Note: the PDK is modified. The flow below ran on IHP SG13G2 with a modified .lib file, in which the cells' delays, pin capacitances and power were randomly rescaled. The results are therefore not those of the original IHP SG13G2. The other PDK files (.lef, .gds, wire RC) are unchanged.

--- src/rtl/ring_link_pkg.sv ---
// Shared definitions for the ring link supervisor: FSM state codes, frame
// field positions and the transmit frame layout.
package ring_link_pkg;

    // FSM state encoding
    localparam logic [2:0] ST_RST  = 3'd0;
    localparam logic [2:0] ST_CAL  = 3'd1;
    localparam logic [2:0] ST_SYNC = 3'd2;
    localparam logic [2:0] ST_UP   = 3'd3;
    localparam logic [2:0] ST_FAIL = 3'd4;

    localparam int unsigned FRAME_W         = 64;
    localparam int unsigned FRAME_VALID_BIT = 63;
    localparam int unsigned SRC_MSB         = 62;
    localparam int unsigned SRC_LSB         = 60;
    localparam int unsigned SRC_W           = 3;
    localparam int unsigned PAYLOAD_W       = 60;
    localparam int unsigned RETRY_W         = 4;
    localparam logic [FRAME_W-1:0] IDLE_WORD = 64'h0;

    // On-wire frame: valid marker, source id, payload
    typedef struct packed {
        logic                 valid;
        logic [SRC_W-1:0]     src;
        logic [PAYLOAD_W-1:0] payload;
    } frame_t;

    function automatic frame_t make_frame(input logic [SRC_W-1:0]     src,
                                          input logic [PAYLOAD_W-1:0] payload);
        frame_t f;
        f.valid   = 1'b1;
        f.src     = src;
        f.payload = payload;
        return f;
    endfunction

endpackage

--- src/rtl/ring_link_ctrl_rr_arbiter.sv ---
// Round-robin arbiter. Grants the first requester after the last-served one,
// wrapping; the pointer moves to the granted index when advance is high.
// Ports:
//   CLK, Reset  - clock, synchronous active-high reset
//   req         - request vector
//   advance     - commit the current grant (move the pointer)
//   grant_c     - one-hot grant, combinational
module rr_arbiter #(
    parameter int unsigned N = 4,
    localparam int unsigned PW = (N > 1) ? $clog2(N) : 1
) (
    input  logic         CLK,
    input  logic         Reset,
    input  logic [N-1:0] req,
    input  logic         advance,
    output logic [N-1:0] grant_c
);

    logic [PW-1:0] ptr;
    logic [PW-1:0] sel;
    logic [PW-1:0] idx;
    logic          found;

    // Scan from ptr+1 upward (mod N); first requester wins
    always_comb begin
        grant_c = '0;
        sel     = ptr;
        idx     = '0;
        found   = 1'b0;
        for (int k = 1; k <= int'(N); k++) begin
            idx = PW'((int'(ptr) + k) % int'(N));
            if (!found && req[idx]) begin
                grant_c[idx] = 1'b1;
                sel          = idx;
                found        = 1'b1;
            end
        end
    end

    // Pointer starts at N-1 so requester 0 has first priority after reset
    always_ff @(posedge CLK) begin
        if (Reset) begin
            ptr <= PW'(N - 1);
        end else if (advance && found) begin
            ptr <= sel;
        end
    end

endmodule

--- src/rtl/ring_link_ctrl.sv ---
// Ring link supervisor and transmit scheduler. Brings the link up
// (reset pulse, calibration, partner handshake, retry/fail), then
// round-robin multiplexes requesters onto the transmit word and decodes
// received frames.
// Ports:
//   CLK, Reset                 - clock, synchronous active-high reset
//   enable                     - link enable; low returns to RST
//   ring_reset, ring_lock_in   - control to the ring link instance
//   ring_lock_out              - local calibration locked
//   partner_ready              - partner calibrated and ready
//   link_up, link_fail         - status (UP / FAIL state)
//   retry_cnt                  - saturating timeout count
//   req_valid/req_data/req_ready - requester interface (ready is combinational)
//   ring_din                   - registered transmit word
//   ring_dout                  - received word
//   rx_valid/rx_src/rx_data    - decoded received frame
module ring_link_ctrl
    import ring_link_pkg::*;
#(
    parameter int unsigned NUM_REQ      = 4,
    parameter int unsigned RST_CYCLES   = 16,
    parameter int unsigned CAL_TIMEOUT  = 1024,
    parameter int unsigned SYNC_TIMEOUT = 65535,
    parameter int unsigned MAX_RETRY    = 7
) (
    input  logic                           CLK,
    input  logic                           Reset,
    input  logic                           enable,
    output logic                           ring_reset,
    input  logic                           ring_lock_out,
    output logic                           ring_lock_in,
    input  logic                           partner_ready,
    output logic                           link_up,
    output logic                           link_fail,
    output logic [RETRY_W-1:0]             retry_cnt,
    input  logic [NUM_REQ-1:0]             req_valid,
    input  logic [NUM_REQ*PAYLOAD_W-1:0]   req_data,
    output logic [NUM_REQ-1:0]             req_ready,
    output logic [FRAME_W-1:0]             ring_din,
    input  logic [FRAME_W-1:0]             ring_dout,
    output logic                           rx_valid,
    output logic [SRC_W-1:0]               rx_src,
    output logic [PAYLOAD_W-1:0]           rx_data
);

    localparam int unsigned T_MAX =
        (RST_CYCLES > CAL_TIMEOUT)
            ? ((RST_CYCLES > SYNC_TIMEOUT) ? RST_CYCLES : SYNC_TIMEOUT)
            : ((CAL_TIMEOUT > SYNC_TIMEOUT) ? CAL_TIMEOUT : SYNC_TIMEOUT);
    localparam int unsigned TW = $clog2(T_MAX + 1);

    logic [2:0]         state, state_nx;
    logic [TW-1:0]      timer, timer_nx;
    logic [RETRY_W-1:0] retry_nx;
    logic               timeout;
    logic               enable_q;
    logic               up_d1, up_d2;
    logic               tx_en;
    frame_t             tx_frame;

    // State, timer and status registers
    always_ff @(posedge CLK) begin
        if (Reset) begin
            state        <= ST_RST;
            timer        <= '0;
            retry_cnt    <= '0;
            enable_q     <= 1'b0;
            ring_reset   <= 1'b1;
            ring_lock_in <= 1'b0;
            link_up      <= 1'b0;
            link_fail    <= 1'b0;
            up_d1        <= 1'b0;
            up_d2        <= 1'b0;
        end else begin
            state        <= state_nx;
            timer        <= timer_nx;
            retry_cnt    <= retry_nx;
            enable_q     <= enable;
            ring_reset   <= (state_nx == ST_RST) || (state_nx == ST_FAIL);
            ring_lock_in <= (state_nx == ST_UP);
            link_up      <= (state_nx == ST_UP);
            link_fail    <= (state_nx == ST_FAIL);
            up_d1        <= link_up;
            up_d2        <= up_d1;
        end
    end

    // Next-state, timer and retry logic
    always_comb begin
        state_nx = state;
        timer_nx = timer;
        retry_nx = retry_cnt;
        timeout  = 1'b0;
        case (state)
            ST_RST: begin
                // Timer saturates while enable is low, so CAL follows as soon as enable returns
                if (timer == TW'(RST_CYCLES - 1)) begin
                    if (enable) state_nx = ST_CAL;
                end else begin
                    timer_nx = timer + TW'(1);
                end
            end
            ST_CAL: begin
                if (ring_lock_out)                         state_nx = ST_SYNC;
                else if (timer == TW'(CAL_TIMEOUT - 1))    timeout  = 1'b1;
                else                                       timer_nx = timer + TW'(1);
            end
            ST_SYNC: begin
                if (!ring_lock_out)                        state_nx = ST_RST;
                else if (partner_ready)                    state_nx = ST_UP;
                else if (timer == TW'(SYNC_TIMEOUT - 1))   timeout  = 1'b1;
                else                                       timer_nx = timer + TW'(1);
            end
            ST_UP: begin
                if (!ring_lock_out)                        timeout  = 1'b1;
                else if (!partner_ready)                   state_nx = ST_SYNC;
            end
            ST_FAIL: begin
                // Only a low-then-high enable sequence restarts bring-up
                if (enable && !enable_q) begin
                    state_nx = ST_RST;
                    retry_nx = '0;
                end
            end
            default: state_nx = ST_RST;
        endcase

        // Retry count never exceeds MAX_RETRY, so this increment saturates there
        if (timeout) begin
            if (retry_cnt == RETRY_W'(MAX_RETRY)) begin
                state_nx = ST_FAIL;
            end else begin
                state_nx = ST_RST;
                retry_nx = retry_cnt + RETRY_W'(1);
            end
        end

        if (!enable && (state != ST_FAIL)) begin
            state_nx = ST_RST;
            retry_nx = retry_cnt;
        end

        if (state_nx != state) timer_nx = '0;
    end

    // Data is held off until link_up has been high for two cycles
    assign tx_en = link_up & up_d1 & up_d2;

    rr_arbiter #(.N(NUM_REQ)) u_arb (
        .CLK     (CLK),
        .Reset   (Reset),
        .req     (req_valid & {NUM_REQ{tx_en}}),
        .advance (tx_en),
        .grant_c (req_ready)
    );

    // Frame of the granted requester
    always_comb begin
        tx_frame = frame_t'(IDLE_WORD);
        for (int i = 0; i < int'(NUM_REQ); i++) begin
            if (req_ready[i]) begin
                tx_frame = make_frame(SRC_W'(i), req_data[i*PAYLOAD_W +: PAYLOAD_W]);
            end
        end
    end

    // Transmit and receive registers
    always_ff @(posedge CLK) begin
        if (Reset) begin
            ring_din <= IDLE_WORD;
            rx_valid <= 1'b0;
            rx_src   <= '0;
            rx_data  <= '0;
        end else begin
            ring_din <= (|req_ready) ? FRAME_W'(tx_frame) : IDLE_WORD;
            rx_valid <= link_up & ring_dout[FRAME_VALID_BIT];
            if (link_up && ring_dout[FRAME_VALID_BIT]) begin
                rx_src  <= ring_dout[SRC_MSB:SRC_LSB];
                rx_data <= ring_dout[PAYLOAD_W-1:0];
            end
        end
    end

endmodule

--- config.mk ---
export PLATFORM = ihp-sg13g2
export DESIGN_NAME = ring_link_ctrl
export DESIGN_NICKNAME = d
export VERILOG_FILES = /design/src/rtl/ring_link_pkg.sv /design/src/rtl/ring_link_ctrl_rr_arbiter.sv /design/src/rtl/ring_link_ctrl.sv
export SDC_FILE = /design/constraint.sdc
export NUM_CORES = 1
export LEC_CHECK = 0
export BUFFER_PORTS_ARGS = -buffer_cell sg13g2_buf_1
export CAP_MARGIN = 20
export CORE_MARGIN = 35
export CORE_UTILIZATION = 52
export CTS_CLUSTER_DIAMETER = 100
export DETAILED_ROUTE_END_ITERATION = 10
export GPL_ROUTABILITY_DRIVEN = 0
export LIB_FILES = /design/modified/sg13g2_stdcell_typ_1p20V_25C.lib
export PLACE_DENSITY = 0.91
export SYNTH_ARGS = -nofsm -noshare
export SYNTH_HDL_FRONTEND = slang
export SYNTH_HIERARCHICAL = 1
export SYNTH_SLANG_ARGS = --single-unit
--- constraint.sdc ---
create_clock -name CLK -period 2.91 [get_ports CLK]
set_input_delay 0.291 -clock CLK [delete_from_list [all_inputs] [get_ports CLK]]
set_output_delay 0.291 -clock CLK [all_outputs]
set_load 0.005 [all_outputs]
--- ihp-sg13g2_excerpts/config.mk ---
# From ihp-sg13g2/config.mk (excerpt)
# The design's config.mk overrides what is set with ?=.
export DONT_USE_CELLS += \
sg13g2_lgcp_1 \
sg13g2_sighold \
sg13g2_slgcp_1 \
sg13g2_dfrbp_2
export MIN_ROUTING_LAYER    ?= Metal2
export MAX_ROUTING_LAYER    ?= Metal5
--- ihp-sg13g2_excerpts/tech.lef ---
# From ihp-sg13g2/lef/sg13g2_tech.lef (excerpt)
LAYER Metal2
  TYPE ROUTING ;
  DIRECTION VERTICAL ;
  PITCH 0.48 ;
  WIDTH 0.20 ;
END Metal2
LAYER Metal3
  TYPE ROUTING ;
  DIRECTION HORIZONTAL ;
  PITCH 0.42 ;
  WIDTH 0.20 ;
END Metal3
LAYER Metal4
  TYPE ROUTING ;
  DIRECTION VERTICAL ;
  PITCH 0.48 ;
  WIDTH 0.20 ;
END Metal4
LAYER Metal5
  TYPE ROUTING ;
  DIRECTION HORIZONTAL ;
  PITCH 0.42 ;
  WIDTH 0.20 ;
END Metal5
# From ihp-sg13g2/lef/sg13g2_stdcell.lef (excerpt)
SITE CoreSite
  CLASS CORE ;
  SIZE 0.48 BY 3.78 ;
END CoreSite
--- ihp-sg13g2_excerpts/setRC.tcl ---
# From ihp-sg13g2/setRC.tcl (excerpt)
# Resistance in kohm and capacitance in pF, per um of wire. Final timing uses extracted values instead.
set_layer_rc -layer Metal2 -resistance 2.53519E-03 -capacitance 1.69121E-04
set_layer_rc -layer Metal3 -resistance 1.54329E-03 -capacitance 1.82832E-04
set_layer_rc -layer Metal4 -resistance 6.31424E-04 -capacitance 1.66454E-04
set_layer_rc -layer Metal5 -resistance 6.84051E-04 -capacitance 8.57431E-05
set_wire_rc -signal -resistance 2.07259E-03 -capacitance 1.73072E-04
set_wire_rc -clock -resistance 2.48603E-03 -capacitance 1.44812E-04
--- ihp-sg13g2_excerpts/modified/cells.lib ---
/* modified .lib: these are not the original PDK's values */
/* Excerpt of the modified library that the flow read. It holds, for a selection of cell families,
   the type with the most instances after synthesis (run 1). It also covers part of the worst setup
   path after synthesis (run 1). Delay tables are given for some arcs of that path, cut to the rows
   and columns near its slews and loads. Where several tables fit an arc's edges, the slowest sets
   its delay; tables that set no delay on this path are left out. The other tables are samples, cut
   to their first index points. Everything else is left out. */
/* /design/modified/sg13g2_stdcell_typ_1p20V_25C.lib (modified) */
library (sg13g2_stdcell_typ_1p20V_25C) {
  delay_model : table_lookup;
  capacitive_load_unit (1,pf);
  leakage_power_unit : "1pW";
  time_unit : "1ns";
  voltage_unit : "1V";
  nom_voltage : 1.2;
  power_lut_template (POWER_7x7ds1) {
    variable_1 : input_transition_time;
    variable_2 : total_output_net_capacitance;
  }
  lu_table_template (TIMING_DELAY_7x7ds1) {
    variable_1 : input_net_transition;
    variable_2 : total_output_net_capacitance;
  }
  power_lut_template (passive_POWER_7x1ds1) {
    variable_1 : input_transition_time;
  }
  cell (sg13g2_a21o_1) {
    area : 12.7008;
    pin (X) {
      direction : "output";
      function : "((A1*A2)+B1)";
      timing () {
        related_pin : "A2";
        timing_sense : positive_unate;
        timing_type : combinational;
        when : "!B1";
        cell_rise (TIMING_DELAY_7x7ds1) {
          index_1 ("0.174, 0.3294, 0.6408");
          index_2 ("0.001, 0.0234");
          values ( \
            "0.140749, 0.212134", \
            "0.176982, 0.250318", \
            "0.229754, 0.308182" \
          );
        }
      }
    }
    pin (A1) {
      direction : "input";
      capacitance : 0.00266323;
    }
    pin (A2) {
      direction : "input";
      capacitance : 0.00275119;
    }
    pin (B1) {
      direction : "input";
      capacitance : 0.002579;
    }
  }
  cell (sg13g2_a21oi_1) {
    area : 9.072;
    cell_leakage_power : 87.0025;
    pin (Y) {
      direction : "output";
      function : "!((A1*A2)+B1)";
      internal_power () {
        related_pin : "B1";
        rise_power (POWER_7x7ds1) {
          index_1 ("0.0186, 0.0966");
          index_2 ("0.001, 0.0234, 0.039");
          values ( \
            "0.00271188, 0.00325296, 0.00320304", \
            "0.00264, 0.00295201, 0.00301009" \
          );
        }
      }
    }
    pin (A1) {
      direction : "input";
      capacitance : 0.00295364;
    }
    pin (A2) {
      direction : "input";
      capacitance : 0.0029885;
    }
    pin (B1) {
      direction : "input";
      capacitance : 0.00282072;
    }
  }
  cell (sg13g2_and2_1) {
    area : 9.072;
    cell_leakage_power : 188.526;
    pin (X) {
      direction : "output";
      function : "(A*B)";
      timing () {
        related_pin : "B";
        timing_sense : positive_unate;
        timing_type : combinational;
        cell_rise (TIMING_DELAY_7x7ds1) {
          index_1 ("0.0186, 0.0966");
          index_2 ("0.0234, 0.039");
          values ( \
            "0.121545, 0.159468", \
            "0.14913, 0.187102" \
          );
        }
      }
    }
    pin (A) {
      direction : "input";
      capacitance : 0.00353416;
    }
    pin (B) {
      direction : "input";
      capacitance : 0.00352521;
    }
  }
  cell (sg13g2_buf_1) {
    area : 7.2576;
    cell_leakage_power : 120.246;
    pin (X) {
      direction : "output";
      function : "A";
      timing () {
        related_pin : "A";
        timing_sense : positive_unate;
        timing_type : combinational;
        cell_fall (TIMING_DELAY_7x7ds1) {
          index_1 ("0.0186, 0.0966, 0.174");
          index_2 ("0.001, 0.0234, 0.039");
          values ( \
            "0.0432126, 0.0884706, 0.117075", \
            "0.0700947, 0.116552, 0.14521", \
            "0.0864452, 0.13404, 0.162788" \
          );
        }
      }
    }
    pin (A) {
      direction : "input";
      capacitance : 0.00316875;
    }
  }
  cell (sg13g2_dfrbpq_1) {
    area : 48.9888;
    cell_leakage_power : 444.149;
    pin (Q) {
      direction : "output";
      function : "IQ";
      timing () {
        related_pin : "CLK";
        timing_sense : non_unate;
        timing_type : rising_edge;
        cell_rise (TIMING_DELAY_7x7ds1) {
          index_1 ("0.0186, 0.0966, 0.174");
          index_2 ("0.001, 0.0234, 0.039");
          values ( \
            "0.178196, 0.252574, 0.301954", \
            "0.221027, 0.29606, 0.345573", \
            "0.250289, 0.325185, 0.374685" \
          );
        }
      }
    }
    pin (CLK) {
      direction : "input";
      capacitance : 0.00371137;
      internal_power () {
        rise_power (passive_POWER_7x1ds1) {
          index_1 ("0.0186, 0.0966, 0.174");
          values ( \
            "0.0192214, 0.0185493, 0.0185952" \
          );
        }
      }
    }
    pin (D) {
      direction : "input";
      capacitance : 0.00190229;
    }
    pin (RESET_B) {
      direction : "input";
      capacitance : 0.00681612;
    }
    ff (IQ,IQN) {
      clear : "RESET_B'";
      clocked_on : "CLK";
      next_state : "D";
    }
  }
  cell (sg13g2_inv_1) {
    area : 5.4432;
    cell_leakage_power : 89.4645;
    pin (Y) {
      direction : "output";
      function : "!(A)";
      timing () {
        related_pin : "A";
        timing_sense : negative_unate;
        timing_type : combinational;
        cell_rise (TIMING_DELAY_7x7ds1) {
          index_1 ("0.0186, 0.0966");
          index_2 ("0.001, 0.0234, 0.039");
          values ( \
            "0.0180969, 0.0747093, 0.112761", \
            "0.0350534, 0.112094, 0.151661" \
          );
        }
      }
    }
    pin (A) {
      direction : "input";
      capacitance : 0.0028101;
    }
  }
  cell (sg13g2_mux4_1) {
    area : 38.1024;
    cell_leakage_power : 432.427;
    pin (X) {
      direction : "output";
      function : "(A0*(!S0*!S1))+(A1*(S0*!S1))+(A2*(!S0*S1))+(A3*(S0*S1))";
      timing () {
        related_pin : "A0";
        timing_sense : positive_unate;
        timing_type : combinational;
        cell_rise (TIMING_DELAY_7x7ds1) {
          index_1 ("0.0186, 0.0966, 0.174");
          index_2 ("0.001, 0.0234");
          values ( \
            "0.144368, 0.228034", \
            "0.178968, 0.262776", \
            "0.207903, 0.292706" \
          );
        }
      }
    }
    pin (A0) {
      direction : "input";
      capacitance : 0.00372842;
    }
    pin (A1) {
      direction : "input";
      capacitance : 0.00369805;
    }
    pin (A2) {
      direction : "input";
      capacitance : 0.00372661;
    }
    pin (A3) {
      direction : "input";
      capacitance : 0.00380937;
    }
    pin (S0) {
      direction : "input";
      capacitance : 0.0110534;
    }
    pin (S1) {
      direction : "input";
      capacitance : 0.00672419;
    }
  }
  cell (sg13g2_nand2_1) {
    area : 7.2576;
    cell_leakage_power : 104.807;
    pin (Y) {
      direction : "output";
      function : "!(A*B)";
      timing () {
        related_pin : "A";
        timing_sense : negative_unate;
        timing_type : combinational;
        cell_rise (TIMING_DELAY_7x7ds1) {
          index_1 ("0.0186, 0.0966");
          index_2 ("0.001, 0.0234");
          values ( \
            "0.0197647, 0.0755685", \
            "0.0380239, 0.112676" \
          );
        }
      }
      internal_power () {
        related_pin : "B";
        rise_power (POWER_7x7ds1) {
          index_1 ("0.0186, 0.0966");
          index_2 ("0.001, 0.0234");
          values ( \
            "0.00224424, 0.00241398", \
            "0.00206872, 0.00225736" \
          );
        }
      }
    }
    pin (A) {
      direction : "input";
      capacitance : 0.00305909;
    }
    pin (B) {
      direction : "input";
      capacitance : 0.00315681;
    }
  }
  cell (sg13g2_nor2_1) {
    area : 7.2576;
    cell_leakage_power : 64.6803;
    pin (Y) {
      direction : "output";
      function : "!(A+B)";
      timing () {
        related_pin : "A";
        timing_sense : negative_unate;
        timing_type : combinational;
        cell_fall (TIMING_DELAY_7x7ds1) {
          index_1 ("0.0966, 0.174");
          index_2 ("0.001, 0.0234");
          values ( \
            "0.0673821, 0.161454", \
            "0.0871319, 0.207825" \
          );
        }
      }
    }
    pin (A) {
      direction : "input";
      capacitance : 0.00301027;
    }
    pin (B) {
      direction : "input";
      capacitance : 0.00288987;
    }
  }
  cell (sg13g2_nor2_2) {
    area : 10.8864;
    pin (Y) {
      direction : "output";
      function : "!(A+B)";
      timing () {
        related_pin : "B";
        timing_sense : negative_unate;
        timing_type : combinational;
        cell_fall (TIMING_DELAY_7x7ds1) {
          index_1 ("0.0966, 0.174");
          index_2 ("0.001, 0.0234");
          values ( \
            "0.0506096, 0.114035", \
            "0.0636422, 0.147852" \
          );
        }
      }
    }
    pin (A) {
      direction : "input";
      capacitance : 0.00574529;
    }
    pin (B) {
      direction : "input";
      capacitance : 0.00554828;
    }
  }
  cell (sg13g2_o21ai_1) {
    area : 9.072;
    cell_leakage_power : 193.759;
    pin (Y) {
      direction : "output";
      function : "!((A1+A2)*B1)";
      timing () {
        related_pin : "A1";
        timing_sense : negative_unate;
        timing_type : combinational;
        cell_rise (TIMING_DELAY_7x7ds1) {
          index_1 ("0.0186, 0.0966");
          index_2 ("0.001, 0.0234");
          values ( \
            "0.0728572, 0.243753", \
            "0.10393, 0.279075" \
          );
        }
      }
    }
    pin (A1) {
      direction : "input";
      capacitance : 0.00441673;
    }
    pin (A2) {
      direction : "input";
      capacitance : 0.00437619;
    }
    pin (B1) {
      direction : "input";
      capacitance : 0.00420462;
    }
  }
  cell (sg13g2_or2_1) {
    area : 9.072;
    cell_leakage_power : 166.598;
    pin (X) {
      direction : "output";
      function : "(A+B)";
      timing () {
        related_pin : "A";
        timing_sense : positive_unate;
        timing_type : combinational;
        cell_rise (TIMING_DELAY_7x7ds1) {
          index_1 ("0.0186, 0.0966, 0.174");
          index_2 ("0.001, 0.0234, 0.039");
          values ( \
            "0.0732767, 0.159043, 0.215506", \
            "0.12159, 0.208036, 0.264568", \
            "0.152746, 0.240323, 0.296802" \
          );
        }
      }
    }
    pin (A) {
      direction : "input";
      capacitance : 0.00328344;
    }
    pin (B) {
      direction : "input";
      capacitance : 0.00305517;
    }
  }
  cell (sg13g2_tiehi) {
    area : 7.2576;
    cell_leakage_power : 40.6463;
    pin (L_HI) {
      direction : "output";
      function : "1";
    }
  }
  cell (sg13g2_xor2_1) {
    area : 14.5152;
    cell_leakage_power : 223.629;
    pin (X) {
      direction : "output";
      function : "(A^B)";
      timing () {
        related_pin : "A";
        timing_sense : non_unate;
        timing_type : combinational;
        cell_rise (TIMING_DELAY_7x7ds1) {
          index_1 ("0.0186, 0.0966, 0.174");
          index_2 ("0.001, 0.0234, 0.039");
          values ( \
            "0.0463937, 0.150627, 0.222016", \
            "0.0689983, 0.176776, 0.248397", \
            "0.0828315, 0.198788, 0.271009" \
          );
        }
      }
    }
    pin (A) {
      direction : "input";
      capacitance : 0.00798593;
    }
    pin (B) {
      direction : "input";
      capacitance : 0.0071385;
    }
  }
}
(results with the modified .lib)
**After elaboration in Yosys (flattened, before gate mapping)**

Index checks and enable logic that the tools add are counted.

- Register bits after elaboration: 159
- Bits in latches: 0
- Bits in writable memories: 0
- Memory bits (read-only): 0
- Input bits: 313
- Output and inout bits: 140
- Memories kept: 0

- $add $sub $neg: 6
- Multiply operators: 0
- Div/mod/pow operators: 0
- Magnitude comparators: 8
- Equal/unequal tests: 18
- Shift operators: 0
- Multiplexer cells: 62
- Bitwise logic cells: 8
- Reduce and logical (&&, ||, !) cells: 27

Operator list:

| operator | count |
|---|---|
| $mux 64 | 4 |
| $mux 16 | 6 |
| $pmux 16 s3 | 1 |
| $mux 3 | 11 |
| $mux 4 | 8 |
| $mux 1 | 18 |
| $add 16x1->16 const B | 1 |
| $eq 16x10->1 const B | 1 |
| $eq 16x16->1 const B | 1 |
| $eq 16x4->1 const B | 1 |
| $pmux 3 s5 | 1 |
| $lt 2x3->1 const B | 4 |
| $ne 2x2->1 const B | 6 |
| $or 4x4->4 | 3 |
| $logic_and 1x1->1 | 11 |
| $eq 3x2->1 const B | 3 |
| $bmux 1 s2 | 4 |
| $demux 1 s2 | 4 |
| $ge 2x1->1 const B | 4 |
| $mux 2 | 4 |
| $reduce_and 7->1 | 1 |
| $eq 3x3->1 const B | 2 |
| $logic_not 3->1 | 2 |
| $logic_not 1->1 | 5 |
| other kinds (18) | 23 |

**Longest topological paths before layout**

Gate-level depths: netlist (run 1).

- Depth after elaboration: 19
- Mapped depth: 15
- Mapped depth without buffers: 12

**Cells and area by module**

The synthesis (run 1) kept the hierarchy.

Modules (own cells, without submodules):

| module | times used | cells an instance | area each (um^2) | sequential area each (um^2) |
|---|---|---|---|---|
| ring_link_ctrl | 1 | 890 | 14335.0 | 7593.3 |
| rr_arbiter | 1 | 48 | 567.9 | 98.0 |

**Worst setup path after synthesis (run 1)**

OpenSTA, ideal clock, no wires.

- Path kind: reg-to-reg
- Start point: register link_up
- End point: register ring_din[11]
- Setup time: 0.144 ns
- Arrival time: 1.700 ns
- Data required time: 2.766 ns
- Path slack: 1.065 ns
- Stages on the path, launching flop included: 13
- Buffers on the path: 4
- Period minus slack after synthesis: 1.845 ns
- Cell sequence: dfrbpq_1 -> and3_1 -> buf_1 -> and2_1 -> nor2_2 -> o21ai_1 -> a21oi_1 -> buf_1 -> nor3_2 -> a21o_1 -> buf_1 -> buf_1 -> nor2_1

RTL lines:

| element | line | source |
|---|---|---|
| start: declaration | ring_link_ctrl.sv:33 | `output logic link_up,` |
| start signal: assignment | ring_link_ctrl.sv:81 | `link_up <= (state_nx == ST_UP);` |
| $and 1x1->1 * (2 in series) | ring_link_ctrl.sv:147 | `assign tx_en = link_up & up_d1 & up_d2;` |
| named net tx_en | ring_link_ctrl.sv:58 | `logic tx_en;` |
| $and 4x4->4 * | ring_link_ctrl.sv:152 | `.req (req_valid & {NUM_REQ{tx_en}}),` |
| $bmux 1 s2 | ring_link_ctrl_rr_arbiter.sv:32 | `if (!found && req[idx]) begin` |
| $mux 1 (implied by the code) | ring_link_ctrl_rr_arbiter.sv:32 |  |
| $mux 1 | ring_link_ctrl_rr_arbiter.sv:32 |  |
| $logic_not 1->1 | ring_link_ctrl_rr_arbiter.sv:32 |  |
| $logic_and 1x1->1 | ring_link_ctrl_rr_arbiter.sv:32 |  |
| [3 not listed] | -- |  |
| $mux 1 | ring_link_ctrl_rr_arbiter.sv:32 |  |
| $logic_not 1->1 | ring_link_ctrl_rr_arbiter.sv:32 |  |
| $logic_and 1x1->1 | ring_link_ctrl_rr_arbiter.sv:32 |  |
| $mux 4 * | ring_link_ctrl_rr_arbiter.sv:32 |  |
| named net req_ready[3] | ring_link_ctrl.sv:38 | `output logic [NUM_REQ-1:0] req_ready,` |
| $reduce_or 4->1 | ring_link_ctrl.sv:175 | `ring_din <= (\|req_ready) ? FRAME_W'(tx_frame) : IDLE_WORD;` |
| $not 1->1 (no source line) | -- |  |
| $reduce_or 2->1 (no source line) | -- |  |
| end signal: assignment | ring_link_ctrl.sv:175 |  |
| end: declaration | ring_link_ctrl.sv:39 | `output logic [FRAME_W-1:0] ring_din,` |

Mark *: on every way through the listed nets, which the timed path passes. The rest lies on a longest branch. The select of a mux whose other input is x is not followed.
A chain may end at the register's enable or synchronous reset.

**Final worst setup path (run 1)**

- Start point: register link_up
- End point: register ring_din[57]

- Longest elaborated chain between the ends: 19

Ends and longest elaborated chain:

| element | line | source |
|---|---|---|
| $and 1x1->1 * (2 in series) | ring_link_ctrl.sv:147 |  |
| $and 4x4->4 * | ring_link_ctrl.sv:152 |  |
| $bmux 1 s2 | ring_link_ctrl_rr_arbiter.sv:32 |  |
| $mux 1 (implied by the code) | ring_link_ctrl_rr_arbiter.sv:32 |  |
| $mux 1 | ring_link_ctrl_rr_arbiter.sv:32 |  |
| $logic_not 1->1 | ring_link_ctrl_rr_arbiter.sv:32 |  |
| $logic_and 1x1->1 | ring_link_ctrl_rr_arbiter.sv:32 |  |
| $mux 1 | ring_link_ctrl_rr_arbiter.sv:32 |  |
| $logic_not 1->1 | ring_link_ctrl_rr_arbiter.sv:32 |  |
| $logic_and 1x1->1 | ring_link_ctrl_rr_arbiter.sv:32 |  |
| $mux 1 | ring_link_ctrl_rr_arbiter.sv:32 |  |
| $logic_not 1->1 | ring_link_ctrl_rr_arbiter.sv:32 |  |
| $logic_and 1x1->1 | ring_link_ctrl_rr_arbiter.sv:32 |  |
| $mux 4 * | ring_link_ctrl_rr_arbiter.sv:32 |  |
| $mux 64 (4 in series) | ring_link_ctrl.sv:161 | `if (req_ready[i]) begin` |

Mark *: on every way between the ends. The rest lies on a longest branch, timed or not. The select of a mux whose other input is x is not followed.

**Use of the excerpt's cells after synthesis (run 1)**

Instances and area:

| cell | count | area of all instances (um^2) |
|---|---|---|
| dfrbpq_1 | 157 | 7691.2 |
| nand2_1 | 147 | 1066.9 |
| a21oi_1 | 129 | 1170.3 |
| nor2_1 | 74 | 537.1 |
| buf_1 | 71 | 515.3 |
| o21ai_1 | 25 | 226.8 |
| and2_1 | 23 | 208.7 |
| inv_1 | 13 | 70.8 |
| xor2_1 | 11 | 159.7 |
| nor2_2 | 10 | 108.9 |
| a21o_1 | 6 | 76.2 |
| or2_1 | 3 | 27.2 |
| tiehi | 2 | 14.5 |
| mux4_1 | 1 | 38.1 |
| types not in the excerpt (26) | 266 | 2991.4 |
| all cells | 938 | 14902.9 |

**Cell delays on the worst setup path before layout (run 1)**

OpenSTA, ideal clock, no wires.

- Path kind: reg-to-reg
- Launch clock arrival: 0.0000 ns

Arcs:

| cell | pins | edges | input slew (ns) | fanout | load (pF) | arc delay (ns) | output arrival (ns) |
|---|---|---|---|---|---|---|---|
| dfrbpq_1 | CLK->Q | rise->rise | 0.0000 | 6 | 0.0206 | 0.2330 | 0.2330 |
| and3_1 | A->X | rise->rise | 0.1055 | 1 | 0.0032 | 0.1147 | 0.3478 |
| buf_1 | A->X | rise->rise | 0.0303 | 5 | 0.0175 | 0.0845 | 0.4323 |
| and2_1 | B->X | rise->rise | 0.0659 | 8 | 0.0285 | 0.1508 | 0.5830 |
| nor2_2 | B->Y | rise->fall | 0.1095 | 4 | 0.0125 | 0.0872 | 0.6702 |
| o21ai_1 | A1->Y | fall->rise | 0.0578 | 1 | 0.0029 | 0.1034 | 0.7736 |
| a21oi_1 | A1->Y | rise->fall | 0.0771 | 2 | 0.0081 | 0.0936 | 0.8672 |
| buf_1 | A->X | fall->fall | 0.0742 | 6 | 0.0213 | 0.1042 | 0.9715 |
| nor3_2 | B->Y | fall->rise | 0.0609 | 8 | 0.0246 | 0.2419 | 1.2134 |
| a21o_1 | A2->X | rise->rise | 0.2487 | 1 | 0.0032 | 0.1653 | 1.3787 |
| buf_1 | A->X | rise->rise | 0.0333 | 9 | 0.0279 | 0.1100 | 1.4887 |
| buf_1 | A->X | rise->rise | 0.0998 | 10 | 0.0298 | 0.1378 | 1.6265 |
| nor2_1 | A->Y | rise->fall | 0.1065 | 1 | 0.0019 | 0.0739 | 1.7004 |

- Arrival time: 1.7004 ns
- Data required time: 2.7656 ns
- Path slack: 1.0652 ns

(results with the modified .lib)
==> reports/qor.txt, run 1 <==
post-route setup slack: 0.4519 ns
Final Non-Filler Cells: 1622
HP Class: in2reg
total power: 9.120 mW
Metal2 wire length: 30.46 mm
post-place setup slack: 0.5287 ns
Placement Cell Area: 19410 um2
die area: 57260 um2
Tapcells: 0
status: finished, violations left
nets@finish: 1934
share of layout cells above drive strength 1: 0.04809
CP max stage cell: nor2_1
failing checks: fanout limit
placed cells: 1570
fin crit share: 0.8447
fmax: 406.8 MHz
Hold WS: 0.1101 ns
DIE HEIGHT: 239.3 um
WL Metal3: 22.11 mm
CP startpoint: link_up
MaxCap Viol Count: 0
Finished Cell Area: 20940 um2
fin. max-slew vios: 0
Most Frequent Cell on Critical Path: nor2_1
crit-path max FO: 8
sequential fraction of the synthesis area: 0.5161
WL final: 56.95 mm
Resize count post-CTS: 0
TritonCTS clock tree: built
diode count: 0
Crit Path Class: reg2reg
P per Cell Area: 435.5 nW/um2
kind of cell adding the most delay to the critical path: simple AND/OR/NAND/NOR gates
Hold Buf Count CTS: 0
count of state elements after synthesis: 157
cells along the critical path: and3_1, and2_1, nor2_1, a21oi_1, nor2_1, o21ai_1, inv_1, nor2_1, buf_1, buf_2, a221oi_1, nor3_1, a21oi_1, nor2_1
routed wire length per instance: 35.11 um
final hold violations: 0
critical path capture point type: register
core area: 28100 um2
Final HPWL DP: 46.35 mm
Pleak: 474.0 nW
Initial Util: 0.5303
minimum clock period: 2.458 ns
grt ovf: 0
WP data required: 3.10 ns
CTS H-tree lvls: 5
via/cell ratio: 5.936
first drt pass iteration count: 5
Gate Count Post-Synth: 938
total CTS buffers: 49
Ports: 453
vias in the first global route: 9250
Filler cells: 1258
Core Util, Final: 0.7452
clock buffer depth: 3
Slew @ Worst Pin: 0.4575 ns
Crit path largest cell delay: 0.38 ns
Tot GR Track Use: 0.1286
post-synth cell types: 40
# port buffers: 451
Reg clk slew, reported paths: 0.02 ns
initial antenna violation count: 0
unrepaired setup endpoints after global routing: no
initial DRC count: 1024
number of synthesis warnings: 4
Total Neg Setup Slack: 0 ns
clk_skew: 0.009007 ns
reg2reg start: link_up
CP Launch Type: register
WP buf/inv: 3
largest net degree at the start of global routing: 17
Final ANT Viol Nets: 0
max-fanout violation count: 1
main flop type after synthesis: dfrbpq_1
setup violators final: 0
CTS Root Cell: buf_8
DRC viols: 0
Post-CTS Setup Bufs: 0
crit path DAT: 2.65 ns
routed via count: 9628
row cnt: 44
Skew-Pair Late Insertion Delay: 0.34 ns
synthesized cell area: 14900 um2
clock sink count: 157
min-delay src: ring_dout[7]
die width: 239.3 um
Area growth, synth to finish: 40.52%
Max VDD drop: 14.47 mV
relative slew slack: 0.8175
Avg Cell Area, Syn: 15.89 um2
DR WL Metal4: 4.372 mm
global-route wire length before repair: 80.22 mm
path summary, 6_finish.rpt:
path                        to  slack (ns)  cells past startpoint
setup reg to reg  ring_din[57]        0.45                     14
setup / recovery  ring_din[57]        0.45                     14
hold reg to reg    rx_data[59]        0.33                      2
hold / removal      rx_data[7]        0.11                      3
area by class of cell:
type / instances / area [um2] / area share
Inverter: 13 / 70.76 / 0.003379
Multi-Input combinational cell: 687 / 6465 / 0.3087
Clock buffer: 52 / 1531 / 0.07312
Sequential cell: 157 / 7691 / 0.3673
Tie cell: 158 / 1147 / 0.05476
Timing Repair Buffer: 555 / 4037 / 0.1928
cells in the final DEF, fill, tap and decap left out, types with 6 or more instances in the layout:
cell type	synthesis	final
buf_1	71	550
dfrbpq_1	157	157
tiehi	2	157
nand2_1	147	147
a21oi_1	129	129
nor2_1	74	74
nor3_1	64	64
nor2b_1	63	63
a221oi_1	54	54
buf_8	2	33
o21ai_1	25	25
and2_1	23	23
nand3_1	16	16
buf_16	1	16
a22oi_1	15	15
inv_1	13	13
xor2_1	11	11
nor2_2	10	10
buf_2	2	8
nand2b_1	7	7
a21o_1	6	6
nand4_1	6	6
cells in the mapped netlist (2+ instances only):
| library cell | number | area share |
|---|---|---|
| dfrbpq_1 | 157 | 0.52 |
| nor4_1 | 2 | 0.0015 |
| buf_2 | 2 | 0.0012 |
| a21o_1 | 6 | 0.0051 |
| inv_1 | 13 | 0.0047 |
| buf_4 | 2 | 0.0019 |
| nand3b_1 | 3 | 0.0026 |
| nor2_1 | 74 | 0.036 |
| nor3_2 | 2 | 0.0022 |
| nand2_1 | 147 | 0.072 |
| or2_1 | 3 | 0.0018 |
| tiehi | 2 | 0.00097 |
| buf_1 | 71 | 0.035 |
| nor2_2 | 10 | 0.0073 |
| nand3_1 | 16 | 0.0097 |
| nor4_2 | 2 | 0.0029 |
| nor3_1 | 64 | 0.039 |
| and2_1 | 23 | 0.014 |
| a21oi_1 | 129 | 0.079 |
| buf_8 | 2 | 0.0032 |
| a21oi_2 | 2 | 0.0019 |
| a22oi_1 | 15 | 0.011 |
| nor2b_2 | 3 | 0.0026 |
| xnor2_1 | 4 | 0.0039 |
| nand2b_1 | 7 | 0.0043 |
| and4_1 | 5 | 0.0049 |
| xor2_1 | 11 | 0.011 |
| a221oi_1 | 54 | 0.053 |
| o21ai_1 | 25 | 0.015 |
| and3_1 | 5 | 0.0043 |
| nor2b_1 | 63 | 0.038 |
| nand4_1 | 6 | 0.0044 |
flip-flops by register name, summed over array words and instances (netlist names):
signal	flops
link_up	1
ring_reset	1
rx_valid	1
link_fail	1
retry_cnt	4
rx_src	3
enable_q	1
up_d2	1
u_arb/ptr	2
up_d1	1
timer	16
ring_din	63
state	2
rx_data	60
metal layers:
layer	vias to the layer above	GRT usage	share of wire
Metal1	4599	-	-
Metal2	4491	0.3474	0.53
Metal3	536	0.1744	0.39
Metal4	2	0.01146	0.077
Metal5	-	0	0.00011
cells by family after synthesis:
family          after synthesis  synth area share
flops                       157            0.5161
xor+xnor                     15           0.01461
other cells                   3          0.001461
mux                           2          0.003774
compound gates              232            0.1653
simple gates                438            0.2501
buf+inv                      91           0.04870
worst min-delay path: stages:
cell and delay [ns]:
buf_1 0.04, nand2_1 0.03, a21oi_1 0.05
report_power, final:
part | total (mW) | internal (mW) | switching, mW
registers | 5.15 | 5.14 | 0.0189
logic | 0.257 | 0.142 | 0.115
clock network | 3.71 | 2.76 | 0.943
total | 9.12 | 8.04 | 1.08
No activity file was read; power rests on OpenSTA's default activity.
==> run 2: changes to the inputs <==
ABC_AREA = 1   (was default)
CORE_UTILIZATION = 50   (was 52)
PLACE_DENSITY = 0.85   (was 0.91)
clock period = 2.38 ns   (was 2.91 ns; I/O delays follow)
(results with the modified .lib)
==> run 2 against run 1 <==
Worst setup slack got worse by 0.25 ns. Sequential cell count did not move. Register-to-register slack worse by 0.25 ns. Via count rose by 8.1%. Combinational power is 19% higher. Final cell count increased by 23%. Largest cell class unchanged. Total power increased by 21%. Area after synthesis grew 15%. First-iteration DRC count down 24%. Clock power up 21%. Utilization fell by 4.9 points. The run still ends with fanout limit unresolved. Sequential power grew 21%.
==> reports/qor.txt, run 2 <==
status: finished, violations left
failing checks: fanout limit
commonest non-fill, non-tap cell in the layout: buf_1
Synth top area share: 0.4505
Reg clk slew, reported paths: 0.02 ns
die width: 254.8 um
MaxCap Viol Count: 0
P per Cell Area: 473.9 nW/um2
Regs by FF count: ring_din: 63 flops, rx_data: 60 flops, timer: 16 flops
global-route wire length before repair: 80.70 mm
WL final: 57.74 mm
crit path DAT: 2.38 ns
Synth area leaders: dfrbpq_1 45%, nand2b_1 10%, nand3_1 9.0%
top-count cell post-synth: inv_1
Crit Path Class: reg2reg
relative slew slack: 0.8927
number of synthesis warnings: 4
clock buffer depth: 3
CP startpoint: link_up
max-fanout violation count: 1
post-route setup slack: 0.1989 ns
crit-path max FO: 8
Skew-Pair Late Insertion Delay: 0.35 ns
initial antenna violation count: 0
# port buffers: 451
initial DRC count: 778
Synth area leader: dfrbpq_1
post-synth cell types: 27
Filler cells: 1655
Avg Cell Area, Syn: 13.20 um2
reg2reg start: link_up
Slew @ Worst Pin: 0.2691 ns
routed wire length per instance: 29.02 um
CTS Root Cell: buf_8
row cnt: 48
Tapcells: 0
CTS H-tree lvls: 5
Final HPWL DP: 49.76 mm
sequential fraction of the synthesis area: 0.4505
minimum clock period: 2.181 ns
Max VDD drop: 13.06 mV
min-delay src: enable
Synth top cells by count: 253 x inv_1, 189 x nand2b_1, 169 x nand3_1
via/cell ratio: 5.231
Tot GR Track Use: 0.1125
fin. max-slew vios: 0
CP Launch Type: register
Ports: 453
fmax: 458.5 MHz
Area growth, synth to finish: 36.36%
setup violators final: 0
grt ovf: 0
Initial Util: 0.5105
R2R cell count: 20
DR WL Metal4: 3.016 mm
Pleak: 645.8 nW
most frequent cells in the layout: 558 x buf_1, 253 x inv_1, 189 x nand2b_1
clock sink count: 157
unrepaired setup endpoints after global routing: no
largest net degree at the start of global routing: 17
Gate Count Post-Synth: 1293
clk_skew: 0.01678 ns
Hold Path Depth: 3
diode count: 0
Final ANT Viol Nets: 0
vias in the first global route: 10380
die area: 64920 um2
WP data required: 2.58 ns
main flop type after synthesis: dfrbpq_1
nets@finish: 2302
Hold Buf Count CTS: 0
core area: 33440 um2
routed via count: 10410
critical path capture point type: register
Total Neg Setup Slack: 0 ns
final hold violations: 0
share of layout cells above drive strength 1: 0.04422
fin crit share: 0.9164
DRC viols: 0
TritonCTS clock tree: built
total CTS buffers: 49
Metal2 wire length: 27.95 mm
WL Metal3: 26.73 mm
max reg flops: 63
post-place setup slack: 0.1256 ns
synthesized cell area: 17070 um2
first drt pass iteration count: 5
register with the most flip-flops: ring_din
total power: 11.03 mW
HP Class: in2reg
count of state elements after synthesis: 157
DIE HEIGHT: 254.8 um
run 2: final cells by class:
class | instances | area [um2] | share of cell area
flip-flops and latches | 157 | 7691 | 0.3304
multi-input cells | 795 | 7316 | 0.3142
inverters | 261 | 1442 | 0.06196
repair buffers | 567 | 4153 | 0.1784
clock buffers | 52 | 1531 | 0.06578
tie cells | 158 | 1147 | 0.04926
run 2: report_power, final:
| part | internal, mW | total [mW] | switching [mW] |
|---|---|---|---|
| clock | 3.38 | 4.50 | 1.12 |
| sequential | 6.22 | 6.23 | 0.00363 |
| combinational | 0.184 | 0.305 | 0.121 |
run 2: final timing paths:
path	slack [ns]	to
max	0.20	ring_din[40]
min	0.08	enable_q
min reg2reg	0.30	up_d2
max reg2reg	0.20	ring_din[40]
run 2: cells by family (layout without fill, tap and decap cells):
kind of cell,count (synthesis),after routing,share of synthesized area
flip-flops,157,157,0.4505
other,3,158,0.001275
XOR/XNOR,19,19,0.01615
buffers and inverters,338,880,0.1206
AND/OR/NAND/NOR,572,572,0.2882
AO/OA/AOI/OAI,203,203,0.1222
multiplexers,1,1,0.001063
run 2: routing by layer:
layer,GRT usage,vias to the layer above,part of all wire
Metal5,0,-,0.00087
Metal4,0.006154,8,0.052
Metal3,0.1872,443,0.46
Metal2,0.2645,4610,0.48
Metal1,-,5348,-
run 2: per-stage QoR:
step / instances / cell area [um2] / hold slack (ns) / util
floorplan: 1448 / 18200 / 0.2739 / -
global placement: 1935 / 21700 / 0.2838 / 0.6488
detailed placement: 1935 / 21700 / 0.2972 / 0.6488
CTS: 1989 / 23250 / 0.05256 / 0.6953
global route: 1990 / 23280 / 0.03445 / 0.6961
finish: 1990 / 23280 / 0.07603 / 0.6961
run 2: worst max-delay path: stages, from the launching register on:
cell and delay, ns:
dfrbpq_1 0.21, nand3_1 0.09, buf_4 0.09, nor2b_2 0.12, nand2_1 0.07, nand2_1 0.05, nand2_1 0.07, nand2_2 0.05
inv_1 0.04, nand2_1 0.04, inv_2 0.04, nand2_2 0.03, inv_1 0.06, nand2_1 0.04, nand3b_1 0.12, nor2_1 0.27
buf_1 0.20, buf_2 0.11, buf_1 0.14, nand3_1 0.10, a21oi_1 0.10
run 2: timing repair:
item                       4_1_cts  5_1_grt
setup endpoints to repair        1       54
pin swaps                        1        1
resized for setup                0        4
setup buffers                    2        1
==> run 3: changes to the inputs <==
CORE_UTILIZATION = 51   (was 50)
CTS_BUF_LIST = sg13g2_buf_2   (was default)
PLACE_DENSITY = 0.86   (was 0.85)
(results with the modified .lib)
==> run 3 against run 2 <==
The flow still finishes with violations (fanout limit). Register-to-register slack is essentially flat. Via count grew 0.23%. Non-clock buffer count shrank 3. Count of clock-buffer cells in the layout is the same. Critical path type unchanged. Final area shrank 4.7%.
==> reports/qor.txt, run 3 (synthesized netlist as in run 2, its figures left out) <==
Final HPWL DP: 50.16 mm
# port buffers: 451
setup violators final: 0
Core Util, Final: 0.6828
vias in the first global route: 10430
Tapcells: 0
clock sink count: 157
Regs by FF count: ring_din: 63 flops, rx_data: 60 flops, timer: 16 flops
clk_skew: 0.01490 ns
routed via count: 10430
minimum clock period: 2.190 ns
DRC viols: 0
fmax: 456.6 MHz
Tot GR Track Use: 0.1139
P per Cell Area: 358.4 nW/um2
critical path capture point type: register
Max VDD drop: 6.322 mV
final hold violations: 0
Initial Util: 0.5255
total CTS buffers: 49
die width: 253.0 um
WP data required: 2.60 ns
fin. max-slew vios: 0
TritonCTS clock tree: built
first drt pass iteration count: 4
nets@finish: 2299
routed wire length per instance: 28.84 um
relative slew slack: 0.9009
core area: 32490 um2
most frequent cells in the layout: 558 x buf_1, 253 x inv_1, 189 x nand2b_1
status: finished, violations left
max-fanout violation count: 1
Ports: 453
Hold Buf Count CTS: 0
commonest non-fill, non-tap cell in the layout: buf_1
die area: 63990 um2
row cnt: 47
fin crit share: 0.9201
Slew @ Worst Pin: 0.2486 ns
clock buffer depth: 3
Area growth, synth to finish: 29.93%
MaxCap Viol Count: 0
HP Class: in2reg
crit-path max FO: 8
post-route setup slack: 0.1901 ns
initial antenna violation count: 0
max reg flops: 63
global-route wire length before repair: 81.10 mm
grt ovf: 0
share of layout cells above drive strength 1: 0.04278
CTS Root Cell: buf_2
total power: 7.951 mW
WL final: 57.31 mm
post-place setup slack: 0.07175 ns
DIE HEIGHT: 253.0 um
register with the most flip-flops: ring_din
CTS H-tree lvls: 5
CP Launch Type: register
crit path DAT: 2.41 ns
via/cell ratio: 5.251
Final ANT Viol Nets: 0
diode count: 0
failing checks: fanout limit
Filler cells: 1720
Reg clk slew, reported paths: 0.06 ns
Pleak: 604.9 nW
Skew-Pair Late Insertion Delay: 0.39 ns
initial DRC count: 895
Crit Path Class: reg2reg
largest net degree at the start of global routing: 17
run 3: cell types whose count changed in the layout (fill, tap and decap cells not counted):
cell and change:
buf_2 +48, buf_8 -33, buf_16 -16, buf_4 -2, nor2_1 -1, nor2_2 +1, nor2b_1 +1, nor2b_2 -1
run 3: where the power goes:
part | switching, mW | internal [mW] | total [mW]
clock network | 0.756 | 0.724 | 1.48
logic | 0.119 | 0.183 | 0.303
registers | 0.00350 | 6.16 | 6.17
run 3: area by class of cell:
type / count / area (um2) / share of cell area
sequential: 157 / 7691 / 0.3467
multi-input combinational: 795 / 7316 / 0.3298
timing repair buffer: 564 / 4115 / 0.1855
inverter: 261 / 1442 / 0.06503
tie: 158 / 1147 / 0.05169
clock buffer: 52 / 471.7 / 0.02127
run 3: critical path, cell delays in order (launching register included):
cell and delay [ns]:
dfrbpq_1 0.23, nand3_1 0.10, buf_4 0.09, nor2b_2 0.13
nand2_1 0.07, nand2_1 0.06, nand2_1 0.07, nand2_2 0.04
nand2_2 0.08, o21ai_1 0.11, nand3b_1 0.11, buf_2 0.14
buf_1 0.16, buf_1 0.16, buf_1 0.17, nand2_1 0.08
o21ai_1 0.06, inv_1 0.06, a21oi_1 0.09
run 3: final timing paths:
path | cells after the start | from | endpoint | slack, ns
setup reg to reg | 18 | link_up | ring_din[48] | 0.19
hold reg to reg | 2 | up_d1 | up_d2 | 0.31
setup / recovery | 18 | link_up | ring_din[48] | 0.19
hold / removal | 3 | enable | enable_q | 0.04
run 3: timing repair:
action | in CTS | in global routing
resized for setup | 1 | 4
hold endpoints to repair | 0 | 0
pin swaps | 0 | 1
endpoints found under the setup margin | 1 | 53
setup buffers | 1 | 1
run 3: stage by stage:
stage          hold slack [ns]  area (um2)  instances  TNS (ns)
3_5_place_dp            0.2897       21670       1933         0
4_1_cts                0.02433       22160       1986         0
6_report               0.04190       22180       1987         0
2_1_floorplan           0.2739       18200       1448         0
5_1_grt              0.0002242       22180       1987  -0.02429
3_3_place_gp            0.2829       21670       1933         0
run 3: routing by layer:
layer	global-route usage	routed length [um]	up-vias	part of all wire
Metal5	0	48	-	0.00084
Metal4	0.003035	2736	4	0.048
Metal1	-	-	5339	-
Metal3	0.1903	26680	431	0.47
Metal2	0.2702	27850	4659	0.49
